--- config.mk ---
export PLATFORM = asap7
export DESIGN_NAME = serial_rx_framer
export DESIGN_NICKNAME = d
export VERILOG_FILES = /design/src/rtl/serial_rx_framer.sv
export SDC_FILE = /design/constraint.sdc
export NUM_CORES = 1
export LEC_CHECK = 0
export ABC_AREA = 1
export CAP_MARGIN = 20
export CORE_MARGIN = 1
export CORE_UTILIZATION = 25
export CORNER = BC
export DETAILED_ROUTE_END_ITERATION = 8
export DONT_BUFFER_PORTS = 1
export PLACE_DENSITY = 0.44
export SLEW_MARGIN = 20
export SYNTH_ARGS = -nofsm -noshare
export SYNTH_HDL_FRONTEND = slang
export SYNTH_SLANG_ARGS = --single-unit
--- constraint.sdc ---
# times in ps, capacitances in fF
create_clock -name clk -period 220 [get_ports clk]
set_clock_uncertainty 5 [all_clocks]
set_input_delay 44 -clock clk [delete_from_list [all_inputs] [get_ports clk]]
set_output_delay 44 -clock clk [all_outputs]
set_load 5 [all_outputs]
--- src/rtl/serial_rx_framer.sv ---
// rtl/serial_rx_framer.sv - Oversampling serial receiver/framer with a single holding register
//
// Receives LSB-first asynchronous frames (start bit, DATA_BITS data bits,
// optional parity bit, one stop bit) on rx. The line is oversampled at
// CLK_DIV clocks per bit, and each bit is sampled near its middle. A good
// frame is placed in one holding register and offered to the consumer
// through a valid/ready handshake. A bad frame, or a good frame that finds
// the holding register still full, produces a one-cycle status pulse.
//
// Optional feature macro: SERIAL_RX_PARITY_EN
//   defined   - a parity bit follows the data bits and is checked
//               (PARITY_ODD=1 selects odd parity, 0 selects even parity)
//   undefined - there is no parity bit and parity_err is tied low
//
// Parameters:
//   CLK_DIV     clk cycles per bit; must be even and >= 4
//   DATA_BITS   data bits per frame (1..16)
//   PARITY_ODD  parity sense; used only with SERIAL_RX_PARITY_EN
//
// Ports:
//   clk         single clock; all logic runs on posedge
//   rst         synchronous active-high reset
//   rx          asynchronous serial line, idle high
//   data_out    last accepted frame; stable while data_valid is high
//   data_valid  data_out holds an unconsumed frame
//   data_ready  consumer takes data_out when data_valid is also high
//   frame_err   one-cycle pulse: stop bit sampled low
//   parity_err  one-cycle pulse: received parity bit does not match the data
//   overrun     one-cycle pulse: good frame dropped because the holding register is full
//   busy        high whenever the receiver is not idle

module serial_rx_framer #(
    parameter int CLK_DIV    = 96,
    parameter int DATA_BITS  = 8,
    parameter int PARITY_ODD = 0
) (
    input  logic                 clk,
    input  logic                 rst,
    input  logic                 rx,
    output logic [DATA_BITS-1:0] data_out,
    output logic                 data_valid,
    input  logic                 data_ready,
    output logic                 frame_err,
    output logic                 parity_err,
    output logic                 overrun,
    output logic                 busy
);

    // ------------------------------------------------------------------
    // Elaboration-time parameter checks
    // ------------------------------------------------------------------
    if (CLK_DIV < 4 || (CLK_DIV % 2) != 0) begin : g_bad_clk_div
        $error("serial_rx_framer: CLK_DIV must be even and >= 4");
    end

    if (DATA_BITS < 1 || DATA_BITS > 16) begin : g_bad_data_bits
        $error("serial_rx_framer: DATA_BITS must be in 1..16");
    end

    if (PARITY_ODD != 0 && PARITY_ODD != 1) begin : g_bad_parity_odd
        $error("serial_rx_framer: PARITY_ODD must be 0 or 1");
    end

    localparam int CW = $clog2(CLK_DIV);
    localparam int IW = $clog2(DATA_BITS + 1);

    // Counter values at which a bit is sampled: half a bit after the start
    // edge, then one full bit period for each later bit.
    localparam logic [CW-1:0] HALF_LAST = CW'(CLK_DIV / 2 - 1);
    localparam logic [CW-1:0] FULL_LAST = CW'(CLK_DIV - 1);
    localparam logic [IW-1:0] IDX_LAST  = IW'(DATA_BITS - 1);

    typedef enum logic [2:0] {
        S_IDLE,
        S_START,
        S_DATA,
`ifdef SERIAL_RX_PARITY_EN
        S_PARITY,
`endif
        S_STOP
    } state_t;

    state_t               state;
    logic                 rx_meta;
    logic                 rx_s;
    logic [CW-1:0]        cnt;
    logic [IW-1:0]        idx;
    logic [DATA_BITS-1:0] shreg;
    logic [DATA_BITS-1:0] shift_next;

    // Set for one cycle after the stop bit has been sampled; the frame is
    // judged and delivered on that following cycle.
    logic                 frame_done;
    logic                 stop_bit;
    logic                 par_bad;

    // Frames arrive LSB first, so each new bit enters at the MSB and the
    // earlier bits move down; after DATA_BITS samples bit 0 sits at the LSB.
    always_comb begin
        shift_next                = shreg >> 1;
        shift_next[DATA_BITS-1]   = rx_s;
    end

`ifdef SERIAL_RX_PARITY_EN
    localparam logic PAR_ODD = (PARITY_ODD != 0);

    logic par_bit;

    // shreg is untouched between the last data sample and the judgement
    // cycle, so it still holds the complete received word here.
    assign par_bad = par_bit != ((^shreg) ^ PAR_ODD);
`else
    assign par_bad    = 1'b0;
    assign parity_err = 1'b0;
`endif

    always_ff @(posedge clk) begin
        if (rst) begin
            rx_meta    <= 1'b1;
            rx_s       <= 1'b1;
            state      <= S_IDLE;
            cnt        <= '0;
            idx        <= '0;
            shreg      <= '0;
            frame_done <= 1'b0;
            stop_bit   <= 1'b0;
            data_out   <= '0;
            data_valid <= 1'b0;
            frame_err  <= 1'b0;
            overrun    <= 1'b0;
            busy       <= 1'b0;
`ifdef SERIAL_RX_PARITY_EN
            par_bit    <= 1'b0;
            parity_err <= 1'b0;
`endif
        end else begin
            // Two-flop synchronizer; only rx_s is used past this point.
            rx_meta <= rx;
            rx_s    <= rx_meta;

            frame_done <= 1'b0;
            frame_err  <= 1'b0;
            overrun    <= 1'b0;
`ifdef SERIAL_RX_PARITY_EN
            parity_err <= 1'b0;
`endif

            // ---------------- holding register / handshake ----------------
            if (data_valid && data_ready) begin
                data_valid <= 1'b0;
            end

            // A frame landing on the same cycle as an accept overrides the
            // clear above, so data_valid stays high with the new word.
            if (frame_done) begin
                if (!stop_bit) begin
                    frame_err <= 1'b1;
                end else if (par_bad) begin
`ifdef SERIAL_RX_PARITY_EN
                    parity_err <= 1'b1;
`endif
                end else if (data_valid && !data_ready) begin
                    overrun <= 1'b1;
                end else begin
                    data_out   <= shreg;
                    data_valid <= 1'b1;
                end
            end

            // ---------------- bit-level receive FSM ----------------
            case (state)
                S_IDLE: begin
                    cnt <= '0;
                    if (!rx_s) begin
                        state <= S_START;
                        busy  <= 1'b1;
                    end
                end

                S_START: begin
                    if (cnt == HALF_LAST) begin
                        cnt <= '0;
                        idx <= '0;
                        if (rx_s) begin
                            // Line returned high before mid-bit: a glitch, not a start bit.
                            state <= S_IDLE;
                            busy  <= 1'b0;
                        end else begin
                            state <= S_DATA;
                        end
                    end else begin
                        cnt <= cnt + 1'b1;
                    end
                end

                S_DATA: begin
                    if (cnt == FULL_LAST) begin
                        cnt   <= '0;
                        shreg <= shift_next;
                        if (idx == IDX_LAST) begin
                            idx   <= '0;
`ifdef SERIAL_RX_PARITY_EN
                            state <= S_PARITY;
`else
                            state <= S_STOP;
`endif
                        end else begin
                            idx <= idx + 1'b1;
                        end
                    end else begin
                        cnt <= cnt + 1'b1;
                    end
                end

`ifdef SERIAL_RX_PARITY_EN
                S_PARITY: begin
                    if (cnt == FULL_LAST) begin
                        cnt     <= '0;
                        par_bit <= rx_s;
                        state   <= S_STOP;
                    end else begin
                        cnt <= cnt + 1'b1;
                    end
                end
`endif

                S_STOP: begin
                    if (cnt == FULL_LAST) begin
                        cnt        <= '0;
                        stop_bit   <= rx_s;
                        frame_done <= 1'b1;
                        state      <= S_IDLE;
                        busy       <= 1'b0;
                    end else begin
                        cnt <= cnt + 1'b1;
                    end
                end

                default: begin
                    cnt   <= '0;
                    state <= S_IDLE;
                    busy  <= 1'b0;
                end
            endcase
        end
    end

endmodule

Word-level counts from Yosys, hierarchy flattened
Index checks and enable logic that the tools add are counted.
- register bits after elaboration: 38
- latch bits: 0
- RAM bits: 0
- memory bits (read-only): 0
- input port bits: 4
- memories: 0
- add/sub/neg operators: 2
- multiply operators: 0
- div/mod/pow operators: 0
- $lt $le $gt $ge: 0
- equality and inequality tests: 12
- shifts and indexed selects: 0
- muxes and demuxes: 26
- bitwise gates (word level): 5
- reduce and logical (&&, ||, !) cells: 15
- operators with widths (cell ; number):
    $mux 3 ; 5
    $mux 7 ; 2
    $pmux 7 s2 ; 1
    $mux 4 ; 3
    $ne 2x2->1 const B ; 6
    $pmux 3 s4 ; 1
    $mux 1 ; 11
    $reduce_and 5->1 ; 2
    $pmux 4 s2 ; 1
    $add 7x1->7 const B ; 1
    $eq 7x6->1 const B ; 1
    $eq 7x7->1 const B ; 1
    $eq 3x2->1 const B ; 2
    $reduce_and 3->1 ; 2
    $reduce_or 2->1 ; 3
    $not 1->1 ; 5
    $add 4x1->4 const B ; 1
    $eq 4x3->1 const B ; 1
    $pmux 1 s4 ; 1
    $reduce_and 2->1 ; 2
    $eq 3x1->1 const B ; 1
    $logic_not 3->1 ; 1
    $reduce_or 3->1 ; 1
    $logic_and 1x1->1 ; 2
    other kinds (3) ; 3

Logic depth before layout (Yosys ltp)
Gate-level depths: netlist of the first run.
- depth in word-level cells: 5
- mapped depth: 7
- depth with buffers taken out: 7

Worst setup path after synthesis of the first run
No wires, ideal clock.
- path type: register -> register
- start: register cnt[0]
- end: register idx[0]
- arrival time: 154.0 ps
- required time: 199.9 ps
- setup slack: 45.9 ps
- cell stages (with the launch flop): 8
- buffers on the path: 0
- cell sequence: DFFHQNx1 -> NOR2x2 -> NAND2x2 -> NOR2x2 -> NAND2x2 -> INVx1 -> OA21x2 -> NOR2x2
- longest elaborated chain between the ends: 3
- ends and longest elaborated chain (item ; line ; text):
    from (decl) ; 86 ; logic [CW-1:0] cnt;
    from (signal assigned) ; 192 ; cnt <= cnt + 1'b1;
    from (signal assigned) ; 211 ; cnt <= cnt + 1'b1;
    from (signal assigned) ; 235 ; cnt <= cnt + 1'b1;
    $eq 7x7->1 or $eq 7x6->1 (tied branches) ; 197, 181 ;
    $ne 2x2->1 (no source line) ; -- ;
    $reduce_and 3->1 (no source line) * ; -- ;
    to (signal assigned) ; 208 ; idx <= idx + 1'b1;
    to (decl) ; 87 ; logic [IW-1:0] idx;
Every way passes the cells marked *; elsewhere a longest branch is shown, timed or not.
A chain may end at the register's enable or synchronous reset.

Final worst setup path of the first run
- start: register cnt[0]
- end: register idx[3]
The elaborated chain is that of the path after synthesis.

==> impl_metrics.env, run 1 <==
export IMPL_end_kind="flop"
export IMPL_cts_htree_levels=2
export IMPL_async_reset_ff_share_pct=0
export IMPL_antenna_diode_count=0
export IMPL_period_needed_ps=186
export IMPL_p_per_area_nw_per_um2=18200
export IMPL_cap_violations=0
export IMPL_holdPathEnd="cnt[1]"
export IMPL_path_class="flop to flop"
export IMPL_synthSimpleGateAreaFrac_pct=20.6
export IMPL_drt_m2_wl_um=213
export IMPL_slew_headroom_pct=80.3
export IMPL_synth_avg_cell_area_um2=0.128
export IMPL_fin_nets=217
export IMPL_drv_slew=0
export IMPL_synth_top_area_share_pct=41.8
export IMPL_reg2reg_slack_ps=34
export IMPL_via_per_inst=5.16
export IMPL_seq_area_um2=10.8
export IMPL_die_y_um=12.2
export IMPL_reg2reg_to="idx[3]"
export IMPL_cts_sinks=37
export IMPL_max_freq_mhz=5370
export IMPL_hold_class="input pin to flop"
export IMPL_gr_total_overflow=0
export IMPL_synth_xor_area_share_pct=3.73
export IMPL_multi_input_area_um2=12.5
export IMPL_io_pins=17
export IMPL_place_ws_ps=34.4
export IMPL_yosys_top_cells_count="INVx1, DFFHQNx1, AOI21x1"
export IMPL_layout_drive_gt1_share_pct=27.6
export IMPL_place_congestion=0.532
export IMPL_startpoint_type="flop"
export IMPL_setup_viol=0
export IMPL_m4_length_um=16
export IMPL_yosys_most_used_dff="DFFHQNx1"
export IMPL_ys_ff_latch=37
export IMPL_num_vias=1485
export IMPL_synth_comb_area_leader="compound AO/OA/AOI/OAI gates"
export IMPL_die_w_um=12.2
export IMPL_root_buffer="BUFx2"
export IMPL_fillCellCount=477
export IMPL_status="finished clean"
export IMPL_worst_r2r_cell_count=7
export IMPL_grt_total_usage_pct=3.75
export IMPL_cts_repair_resized=0
export IMPL_syn_to_final_growth_pct=11.4
export IMPL_io_buffers=0
export IMPL_synth_compound_area_share_pct=24.2
export IMPL_clkSlewWorstSetupHoldPaths_ps=27
export IMPL_worstPathArrival_ps=212
export IMPL_grt_pass1_wl_um=706
export IMPL_cts_tree="done"
export IMPL_hold_viol=0
export IMPL_cts_setup_buffers=0
export IMPL_clockBufferDepth=2
export IMPL_yosysUniqueCellTypes=26
export IMPL_routed_wl_um=422
export IMPL_rsz0062_at_grt="no"
export IMPL_cts_buffers=5
export IMPL_synth_nets=206
export IMPL_rows=37
export IMPL_initial_core_util_pct=25.6
export IMPL_tns_ps=0
export IMPL_cp_required_ps=246
export IMPL_ant_nets=0
export IMPL_dp_hpwl_um=295
export IMPL_yosysMostFrequentCell="INVx1"
export IMPL_min_path_cells=2
export IMPL_cp_cell_sequence="NOR2x2 > NAND2x2 > NOR2x2 > NAND2x2 > BUFx3 > AOI21x1 > NOR3x1"
export IMPL_hold_buffers=5
export IMPL_critPathMaxStageDelay_ps=51
export IMPL_wl_m3_um=176
export IMPL_drtIter0Drc=20
export IMPL_dieArea_um2=148
export IMPL_worst_slew_pin_slew_ps=63.1
export IMPL_core_area_um2=101
export IMPL_yosysTopAreaCell="DFFHQNx1"
export IMPL_grt_start_max_net_pins=13
export IMPL_clock_latency_ps=40
export IMPL_synthCells=202
export IMPL_dr_pass1_iters=2
export IMPL_grt_pass1_vias=1448
export IMPL_p_leak_nw=16.8
export IMPL_drc=0
export IMPL_crit_path_top_delay_cell="DFFHQNx1"
export IMPL_ir_drop_mv=3.71
export IMPL_cp_max_fo=12
export IMPL_yosys_warnings=1
export IMPL_routedWlPerCell_um=1.47
export IMPL_finalPower_mw=0.524
export IMPL_synth_area_leaders="DFFHQNx1, AOI21x1, OA21x2"
export IMPL_synth_adder_area_share_pct=0
export IMPL_syn_area_um2=25.8
export IMPL_timing_final_ws_setup_ps=33.9
export IMPL_min_from="rst"
export IMPL_ys_seq_area_share_pct=41.8
export IMPL_r2r_start="cnt[0]"
export IMPL_period_share_pct=84.6
metrics by stage:
stage	cells	hold WS, ps	utilization, %	area (µm²)
6_report	288	9.91	28.5	28.8
5_1_grt	288	8.64	28.5	28.8
4_1_cts	285	0.222	28.3	28.5
3_5_place_dp	272	25.6	27.3	27.6
3_3_place_gp	272	25.6	27.3	27.6
2_1_floorplan	202	25.4	-	25.8
area by class of cell:
cell class	instances	share of cell area (%)
Clock buffer	6	1.52
Clock inverter	2	0.609
Inverter	42	6.49
Multi-Input combinational cell	116	43.6
Sequential cell	37	37.5
Tap cell	74	7.51
Tie cell	1	0.152
Timing Repair Buffer	10	2.64
layer usage:
metal	global-route usage, %	share of wire [%]	vias up
M7	0	0	-
M6	0	0	0
M5	1.61	3.8	0
M4	1.26	3.8	15
M3	6.36	42	28
M2	9.31	50	792
M1	-	-	650
sequential cells by signal, summed over array words and instances, names as in the netlist:
register and count:
data_out 8, shreg 8, cnt 7, idx 4, state 2, busy 1, data_valid 1, frame_done 1
frame_err 1, overrun 1, rx_meta 1, rx_s 1, stop_bit 1
worst max-delay path: cells and delay by family, from the launching register on:
| family | cells | cell delay, ps |
|---|---|---|
| buffers and inverters | 1 | 26 |
| and+or+nand+nor | 5 | 80 |
| DFF | 1 | 51 |
| AOI/OAI and AO/OA | 1 | 13 |
worst max path at each step:
| stage | from | endpoint | slack [ps] | depth (start not counted) |
|---|---|---|---|---|
| after floorplan | cnt[0] | idx[0] | 46 | 7 |
| after global placement | cnt[0] | idx[3] | 36 | 7 |
| after detailed placement | cnt[0] | idx[3] | 34 | 7 |
| after CTS | cnt[0] | idx[3] | 34 | 7 |
| after global routing | cnt[0] | idx[3] | 26 | 7 |
| final | cnt[0] | idx[3] | 34 | 7 |
power by group:
part           total [mW]  switching [mW]  internal [mW]
clock               0.137          0.0939         0.0431
combinational       0.109          0.0722         0.0365
sequential          0.279          0.0127          0.266
placed cells by master, fill, tap and decap left out, types with 3 or more instances in the layout:
master and instances:
BUFx2 14, OA21x2 20, NAND3x1 3, XOR2x2 5
NAND2x2 3, NAND2x1 15, INVx1 40, OAI21x1 7
NOR2x2 3, NOR2x1 17, DFFHQNx1 37, AO21x1 7
AOI21x1 21, AND3x1 3
kinds of logic after synthesis:
kind of cell | Yosys count
flip-flops | 37
AO/OA/AOI/OAI | 58
AND/OR/NAND/NOR | 52
buffers and inverters | 48
XOR/XNOR | 6
other | 1
(Power assumes the default switching activity.)
==> run 2: changes to the inputs <==
Settings changed: ABC_AREA 1 to 0.
Clock period 220 ps to 175 ps, I/O delays scaled along.
==> impl_metrics.env, run 2 <==
export IMPL_failed_checks="negative setup slack"
export IMPL_hold_class="input pin to flop"
export IMPL_cp_cell_sequence="OR5x1 > BUFx3 > OR3x2 > OR4x1 > AOI211x1"
export IMPL_fin_nets=211
export IMPL_syn_to_final_growth_pct=20.7
export IMPL_crit_path_top_delay_cell="DFFHQNx1"
export IMPL_drtIter0Drc=33
export IMPL_syn_area_um2=23.1
export IMPL_routedWlPerCell_um=1.38
export IMPL_die_w_um=11.6
export IMPL_clockBufferDepth=2
export IMPL_synth_nets=179
export IMPL_final_cell_mix="DFFHQNx1, INVx1, BUFx3"
export IMPL_drc=0
export IMPL_grt_start_max_net_pins=17
export IMPL_cp_max_fo=6
export IMPL_place_congestion=0.508
export IMPL_ant_nets=0
export IMPL_gr_usage_m3_pct=7.08
export IMPL_reg_top3="data_out: 8 flops, shreg: 8 flops, cnt: 7 flops"
export IMPL_mostFrequentLayoutCell="DFFHQNx1"
export IMPL_via_per_inst=5.44
export IMPL_clock_latency_ps=38
export IMPL_period_needed_ps=180
export IMPL_num_vias=1506
export IMPL_grt_total_usage_pct=3.78
export IMPL_yosys_top_cells_count="DFFHQNx1, INVx1, NAND2x1, OA211x2, OA21x2"
export IMPL_crit_start="cnt[4]"
export IMPL_seq_area_um2=10.8
export IMPL_gr_usage_m4_pct=1.48
export IMPL_place_ws_ps=-8.09
export IMPL_synthCells=175
export IMPL_gr_total_overflow=0
export IMPL_dieArea_um2=135
export IMPL_grt_busiest_layer="M2"
export IMPL_ys_ff_latch=37
export IMPL_slew_headroom_pct=79.7
export IMPL_yosysMostFrequentCell="DFFHQNx1"
export IMPL_setup_worst_path_end="idx[1]"
export IMPL_dp_hpwl_um=276
export IMPL_layout_drive_gt1_share_pct=41.1
export IMPL_min_from="rst"
export IMPL_hold_viol=0
export IMPL_multi_input_area_um2=10.3
export IMPL_fin_util_pct=30.9
export IMPL_critPathMaxStageDelay_ps=41
export IMPL_ir_drop_mv=5.20
export IMPL_status="complete, but fails checks"
export IMPL_io_buffers=0
export IMPL_max_freq_mhz=5540
export IMPL_initial_core_util_pct=25.6
export IMPL_worstPathArrival_ps=204
export IMPL_yosys_warnings=1
export IMPL_yosysUniqueCellTypes=24
export IMPL_dr_pass1_iters=2
export IMPL_grt_pass1_wl_um=651
export IMPL_core_area_um2=90.3
export IMPL_yosysTopAreaCell="DFFHQNx1"
export IMPL_cap_violations=0
export IMPL_placed_cell_area_um2=26.5
export IMPL_path_class="flop to flop"
export IMPL_worst_r2r_cell_count=5
export IMPL_ys_seq_area_share_pct=46.6
export IMPL_rsz0062_at_grt="yes"
export IMPL_p_leak_nw=19.3
export IMPL_period_share_pct=103
export IMPL_die_y_um=11.6
export IMPL_timing_final_ws_setup_ps=-5.40
export IMPL_io_pins=17
export IMPL_fillCellCount=445
export IMPL_cts_htree_levels=2
export IMPL_drv_slew=0
export IMPL_rows=35
export IMPL_synth_area_leaders="DFFHQNx1, OA211x2, NAND2x1"
export IMPL_clkSlewWorstSetupHoldPaths_ps=25
export IMPL_yosys_most_used_dff="DFFHQNx1"
export IMPL_async_reset_ff_share_pct=0
export IMPL_worst_slew_pin_slew_ps=65.0
export IMPL_use_m2_pct=8.26
export IMPL_grt_pass1_vias=1454
export IMPL_p_per_area_nw_per_um2=19000
export IMPL_r2r_start="cnt[4]"
export IMPL_cts_buffers=5
export IMPL_startpoint_type="flop"
export IMPL_cts_tree="done"
export IMPL_cp_required_ps=198
export IMPL_root_buffer="BUFx2"
export IMPL_synth_avg_cell_area_um2=0.132
export IMPL_synth_top_area_share_pct=46.6
export IMPL_finalPower_mw=0.531
export IMPL_setup_viol=3
export IMPL_cts_sinks=37
export IMPL_reg2reg_to="idx[1]"
export IMPL_final_area_um2=27.9
export IMPL_holdWs_ps=4.03
export IMPL_end_kind="flop"
export IMPL_routed_wl_um=383
export IMPL_reg2reg_slack_ps=-5
export IMPL_antenna_diode_count=0
[run 2: changes by cell type in the layout (fill, tap and decap cells not counted), moves of 4 or more]
cell,delta
BUFx3,+23
AOI21x1,-21
OA211x2,+20
NOR2x1,-11
OA21x2,-11
INVx1,-10
NAND2x1,+7
AND2x2,+6
OR4x1,+6
AO21x1,-5
XOR2x2,-4
[run 2: worst min-delay path by stage]
stage,endpoint,cells after the start,slack (ps)
after floorplan,rx_s,1,25
after global placement,rx_s,1,26
after detailed placement,rx_s,1,26
after CTS,rx_meta,2,3
after global routing,rx_meta,2,2
final,rx_meta,2,4
[run 2: kinds of logic (layout without fill, tap and decap cells)]
| group | count (synthesis) | count (layout) | share of synthesized area [%] |
|---|---|---|---|
| flops | 37 | 37 | 46.6 |
| simple gates | 58 | 58 | 22.7 |
| compound gates | 41 | 41 | 20.7 |
| xor+xnor | 1 | 1 | 0.693 |
| other cells | 1 | 1 | 0.189 |
| buf+inv | 37 | 69 | 9.07 |
[run 2: area by class of cell]
type                            instances  area share, %
Timing Repair Buffer                   32           9.92
Clock inverter                          1          0.261
Tie cell                                1          0.157
Inverter                               30           4.70
Tap cell                               70           7.31
Sequential cell                        37           38.7
Multi-Input combinational cell        100           36.8
Clock buffer                            6           2.14
[run 2: power by group]
part / switching, mW / leakage [nW] / total [mW] / internal, mW
logic: 0.0112 / 12.7 / 0.0216 / 0.0104
registers: 0.00137 / 6.09 / 0.320 / 0.318
clock network: 0.109 / 0.495 / 0.189 / 0.0804
total: 0.122 / 19.3 / 0.531 / 0.409
[run 2: timing repair]
action / in CTS / in global routing
pin swaps: 2 / 1
gates resized for setup: 0 / 1
endpoints found under the hold margin: 6 / 0
setup buffers: 3 / 0
gates cloned: 0 / 0
endpoints found under the setup margin: 12 / 15
hold buffers: 6 / 0
[run 2: per-layer routing]
layer | wire length (µm) | part of all wire, %
M5 | 14 | 3.7
M3 | 175 | 46
M7 | 0 | 0
M4 | 18 | 4.7
M6 | 0 | 0
M2 | 174 | 45
[run 2: per-stage QoR]
step                setup TNS (ps)  std cells
floorplan                     -229        175
global placement             -55.7        261
detailed placement           -60.0        261
CTS                          -13.7        277
global route                 -70.1        277
finish                       -9.93        277
[run 2: critical path: cells and delay by family (launching register included)]
| kind | cells | cell delay (ps) |
|---|---|---|
| flip-flops | 1 | 41 |
| buffers and inverters | 1 | 16 |
| AO/OA/AOI/OAI | 1 | 11 |
| AND/OR/NAND/NOR | 3 | 96 |
==> run 3: changes to the inputs <==
Settings changed: MAX_ROUTING_LAYER set to M5.
==> impl_metrics.env, run 3 (synthesized netlist as in run 2, its figures left out) <==
export IMPL_failed_checks="negative setup slack"
export IMPL_worstPathArrival_ps=204
export IMPL_r2r_start="cnt[4]"
export IMPL_routedWlPerCell_um=1.36
export IMPL_antenna_diode_count=0
export IMPL_multi_input_area_um2=10.3
export IMPL_grt_pass1_vias=1454
export IMPL_io_pins=17
export IMPL_gr_total_overflow=0
export IMPL_num_vias=1474
export IMPL_timing_final_ws_setup_ps=-5.25
export IMPL_power_share_clock_pct=37.1
export IMPL_grt_start_max_net_pins=17
export IMPL_period_share_pct=103
export IMPL_path_class="flop to flop"
export IMPL_slew_headroom_pct=79.8
export IMPL_drc=0
export IMPL_p_sw_mw=0.130
export IMPL_via_per_inst=5.28
export IMPL_cts_sinks=37
export IMPL_grt_pass1_wl_um=632
export IMPL_cts_htree_levels=2
export IMPL_hold_class="input pin to flop"
export IMPL_hold_viol=0
export IMPL_comb_power_share_pct=4.0
export IMPL_end_kind="flop"
export IMPL_p_leak_nw=19.4
export IMPL_die_y_um=11.6
export IMPL_worst_r2r_cell_count=5
export IMPL_cts_tree="done"
export IMPL_cts_buffers=5
export IMPL_final_cells=279
export IMPL_fillCellCount=421
export IMPL_clockBufferDepth=2
export IMPL_mostFrequentLayoutCell="DFFHQNx1"
export IMPL_dr_pass1_iters=2
export IMPL_syn_to_final_growth_pct=21.3
export IMPL_clock_latency_ps=40
export IMPL_dp_hpwl_um=275
export IMPL_reg2reg_to="idx[1]"
export IMPL_clkSlewWorstSetupHoldPaths_ps=27
export IMPL_grt_total_usage_pct=4.72
export IMPL_dieArea_um2=135
export IMPL_seqPwrFrac_pct=58.9
export IMPL_min_path_cells=2
export IMPL_startpoint_type="flop"
export IMPL_drv_slew=0
export IMPL_cp_max_fo=6
export IMPL_routed_wl_um=379
export IMPL_place_congestion=0.506
export IMPL_place_inst=261
export IMPL_reg_top3="data_out: 8 flops, shreg: 8 flops, cnt: 7 flops"
export IMPL_reg2reg_slack_ps=-5
export IMPL_swShare_pct=24.0
export IMPL_root_buffer="BUFx2"
export IMPL_rows=35
export IMPL_rsz0062_at_grt="yes"
export IMPL_ir_drop_mv=4.96
export IMPL_initial_core_util_pct=25.6
export IMPL_seq_area_um2=10.8
export IMPL_period_needed_ps=180
export IMPL_holdWs_ps=3.11
export IMPL_final_cell_mix="DFFHQNx1, INVx1, BUFx3"
export IMPL_die_w_um=11.6
export IMPL_setup_worst_path_end="idx[1]"
export IMPL_worst_slew_pin_slew_ps=64.7
export IMPL_cap_violations=0
export IMPL_p_per_area_nw_per_um2=19300
export IMPL_core_area_um2=90.3
export IMPL_layout_drive_gt1_share_pct=41.6
export IMPL_setup_viol=5
export IMPL_fin_nets=212
export IMPL_crit_start="cnt[4]"
export IMPL_status="complete, but fails checks"
export IMPL_io_buffers=0
export IMPL_cp_required_ps=199
export IMPL_p_int_mw=0.413
export IMPL_ant_nets=0
export IMPL_drtIter0Drc=49
export IMPL_max_freq_mhz=5550
[run 3: cell types whose count changed in the layout (fill, tap and decap cells not counted), sizes merged]
cell	change
BUF	+1
INV	+1
[run 3: worst min-delay path by stage]
stage               slack [ps]       to    start
detailed placement          26     rx_s  rx_meta
global placement            26     rx_s  rx_meta
CTS                          3  rx_meta      rst
floorplan                   25     rx_s  rx_meta
global route                 1  rx_meta      rst
finish                       3  rx_meta      rst
[run 3: area by class of cell]
type	instances	share of cell area, %
well taps	70	7.27
multi-input cells	100	36.6
tie cells	1	0.156
flip-flops and latches	37	38.5
clock inverters	2	0.519
repair buffers	33	10.1
clock buffers	6	2.13
inverters	30	4.68
[run 3: per-stage QoR]
stage	instance area, µm²	util (%)	setup TNS [ps]	setup WS [ps]	total power [mW]
6_report	28.1	31.1	-10.5	-5.25	0.543
5_1_grt	28.1	31.1	-79.2	-12.6	0.556
4_1_cts	27.9	30.9	-16.3	-7.22	0.545
3_5_place_dp	26.5	29.3	-56.7	-7.77	0.351
3_3_place_gp	26.5	29.3	-56.5	-6.62	0.351
2_1_floorplan	23.2	-	-229	-27.1	0.347
[run 3: power groups by stage]
| stage | clock (mW) | combinational [mW] | sequential (mW) |
|---|---|---|---|
| 2_1_floorplan | 0 | 0.0141 | 0.333 |
| 3_3_place_gp | 0 | 0.0183 | 0.333 |
| 3_5_place_dp | 0 | 0.0180 | 0.333 |
| 4_1_cts | 0.203 | 0.0218 | 0.320 |
| 5_1_grt | 0.213 | 0.0227 | 0.320 |
| 6_report | 0.201 | 0.0216 | 0.320 |
[run 3: timing repair]
action | CTS | global route
pin swaps | 2 | 1
resized for setup | 0 | 1
endpoints found under the hold margin | 6 | 0
endpoints found under the setup margin | 12 | 15
setup buffers | 3 | 0
hold buffers | 6 | 0
cloned | 0 | 1
[run 3: worst max-delay path: stages (launching register included)]
cell and delay (ps):
DFFHQNx1 41, OR5x1 37, BUFx3 16, OR3x2 30
OR4x1 29, AOI211x1 11
[run 3: routing by layer]
layer	GRT usage (%)	share of wire, %	vias to the layer above	wire, µm
M7	-	0	-	0
M6	-	0	0	0
M5	1.38	3.4	0	13
M4	1.54	5.0	17	19
M3	7.17	47	32	178
M2	7.65	44	776	167
M1	-	-	649	-
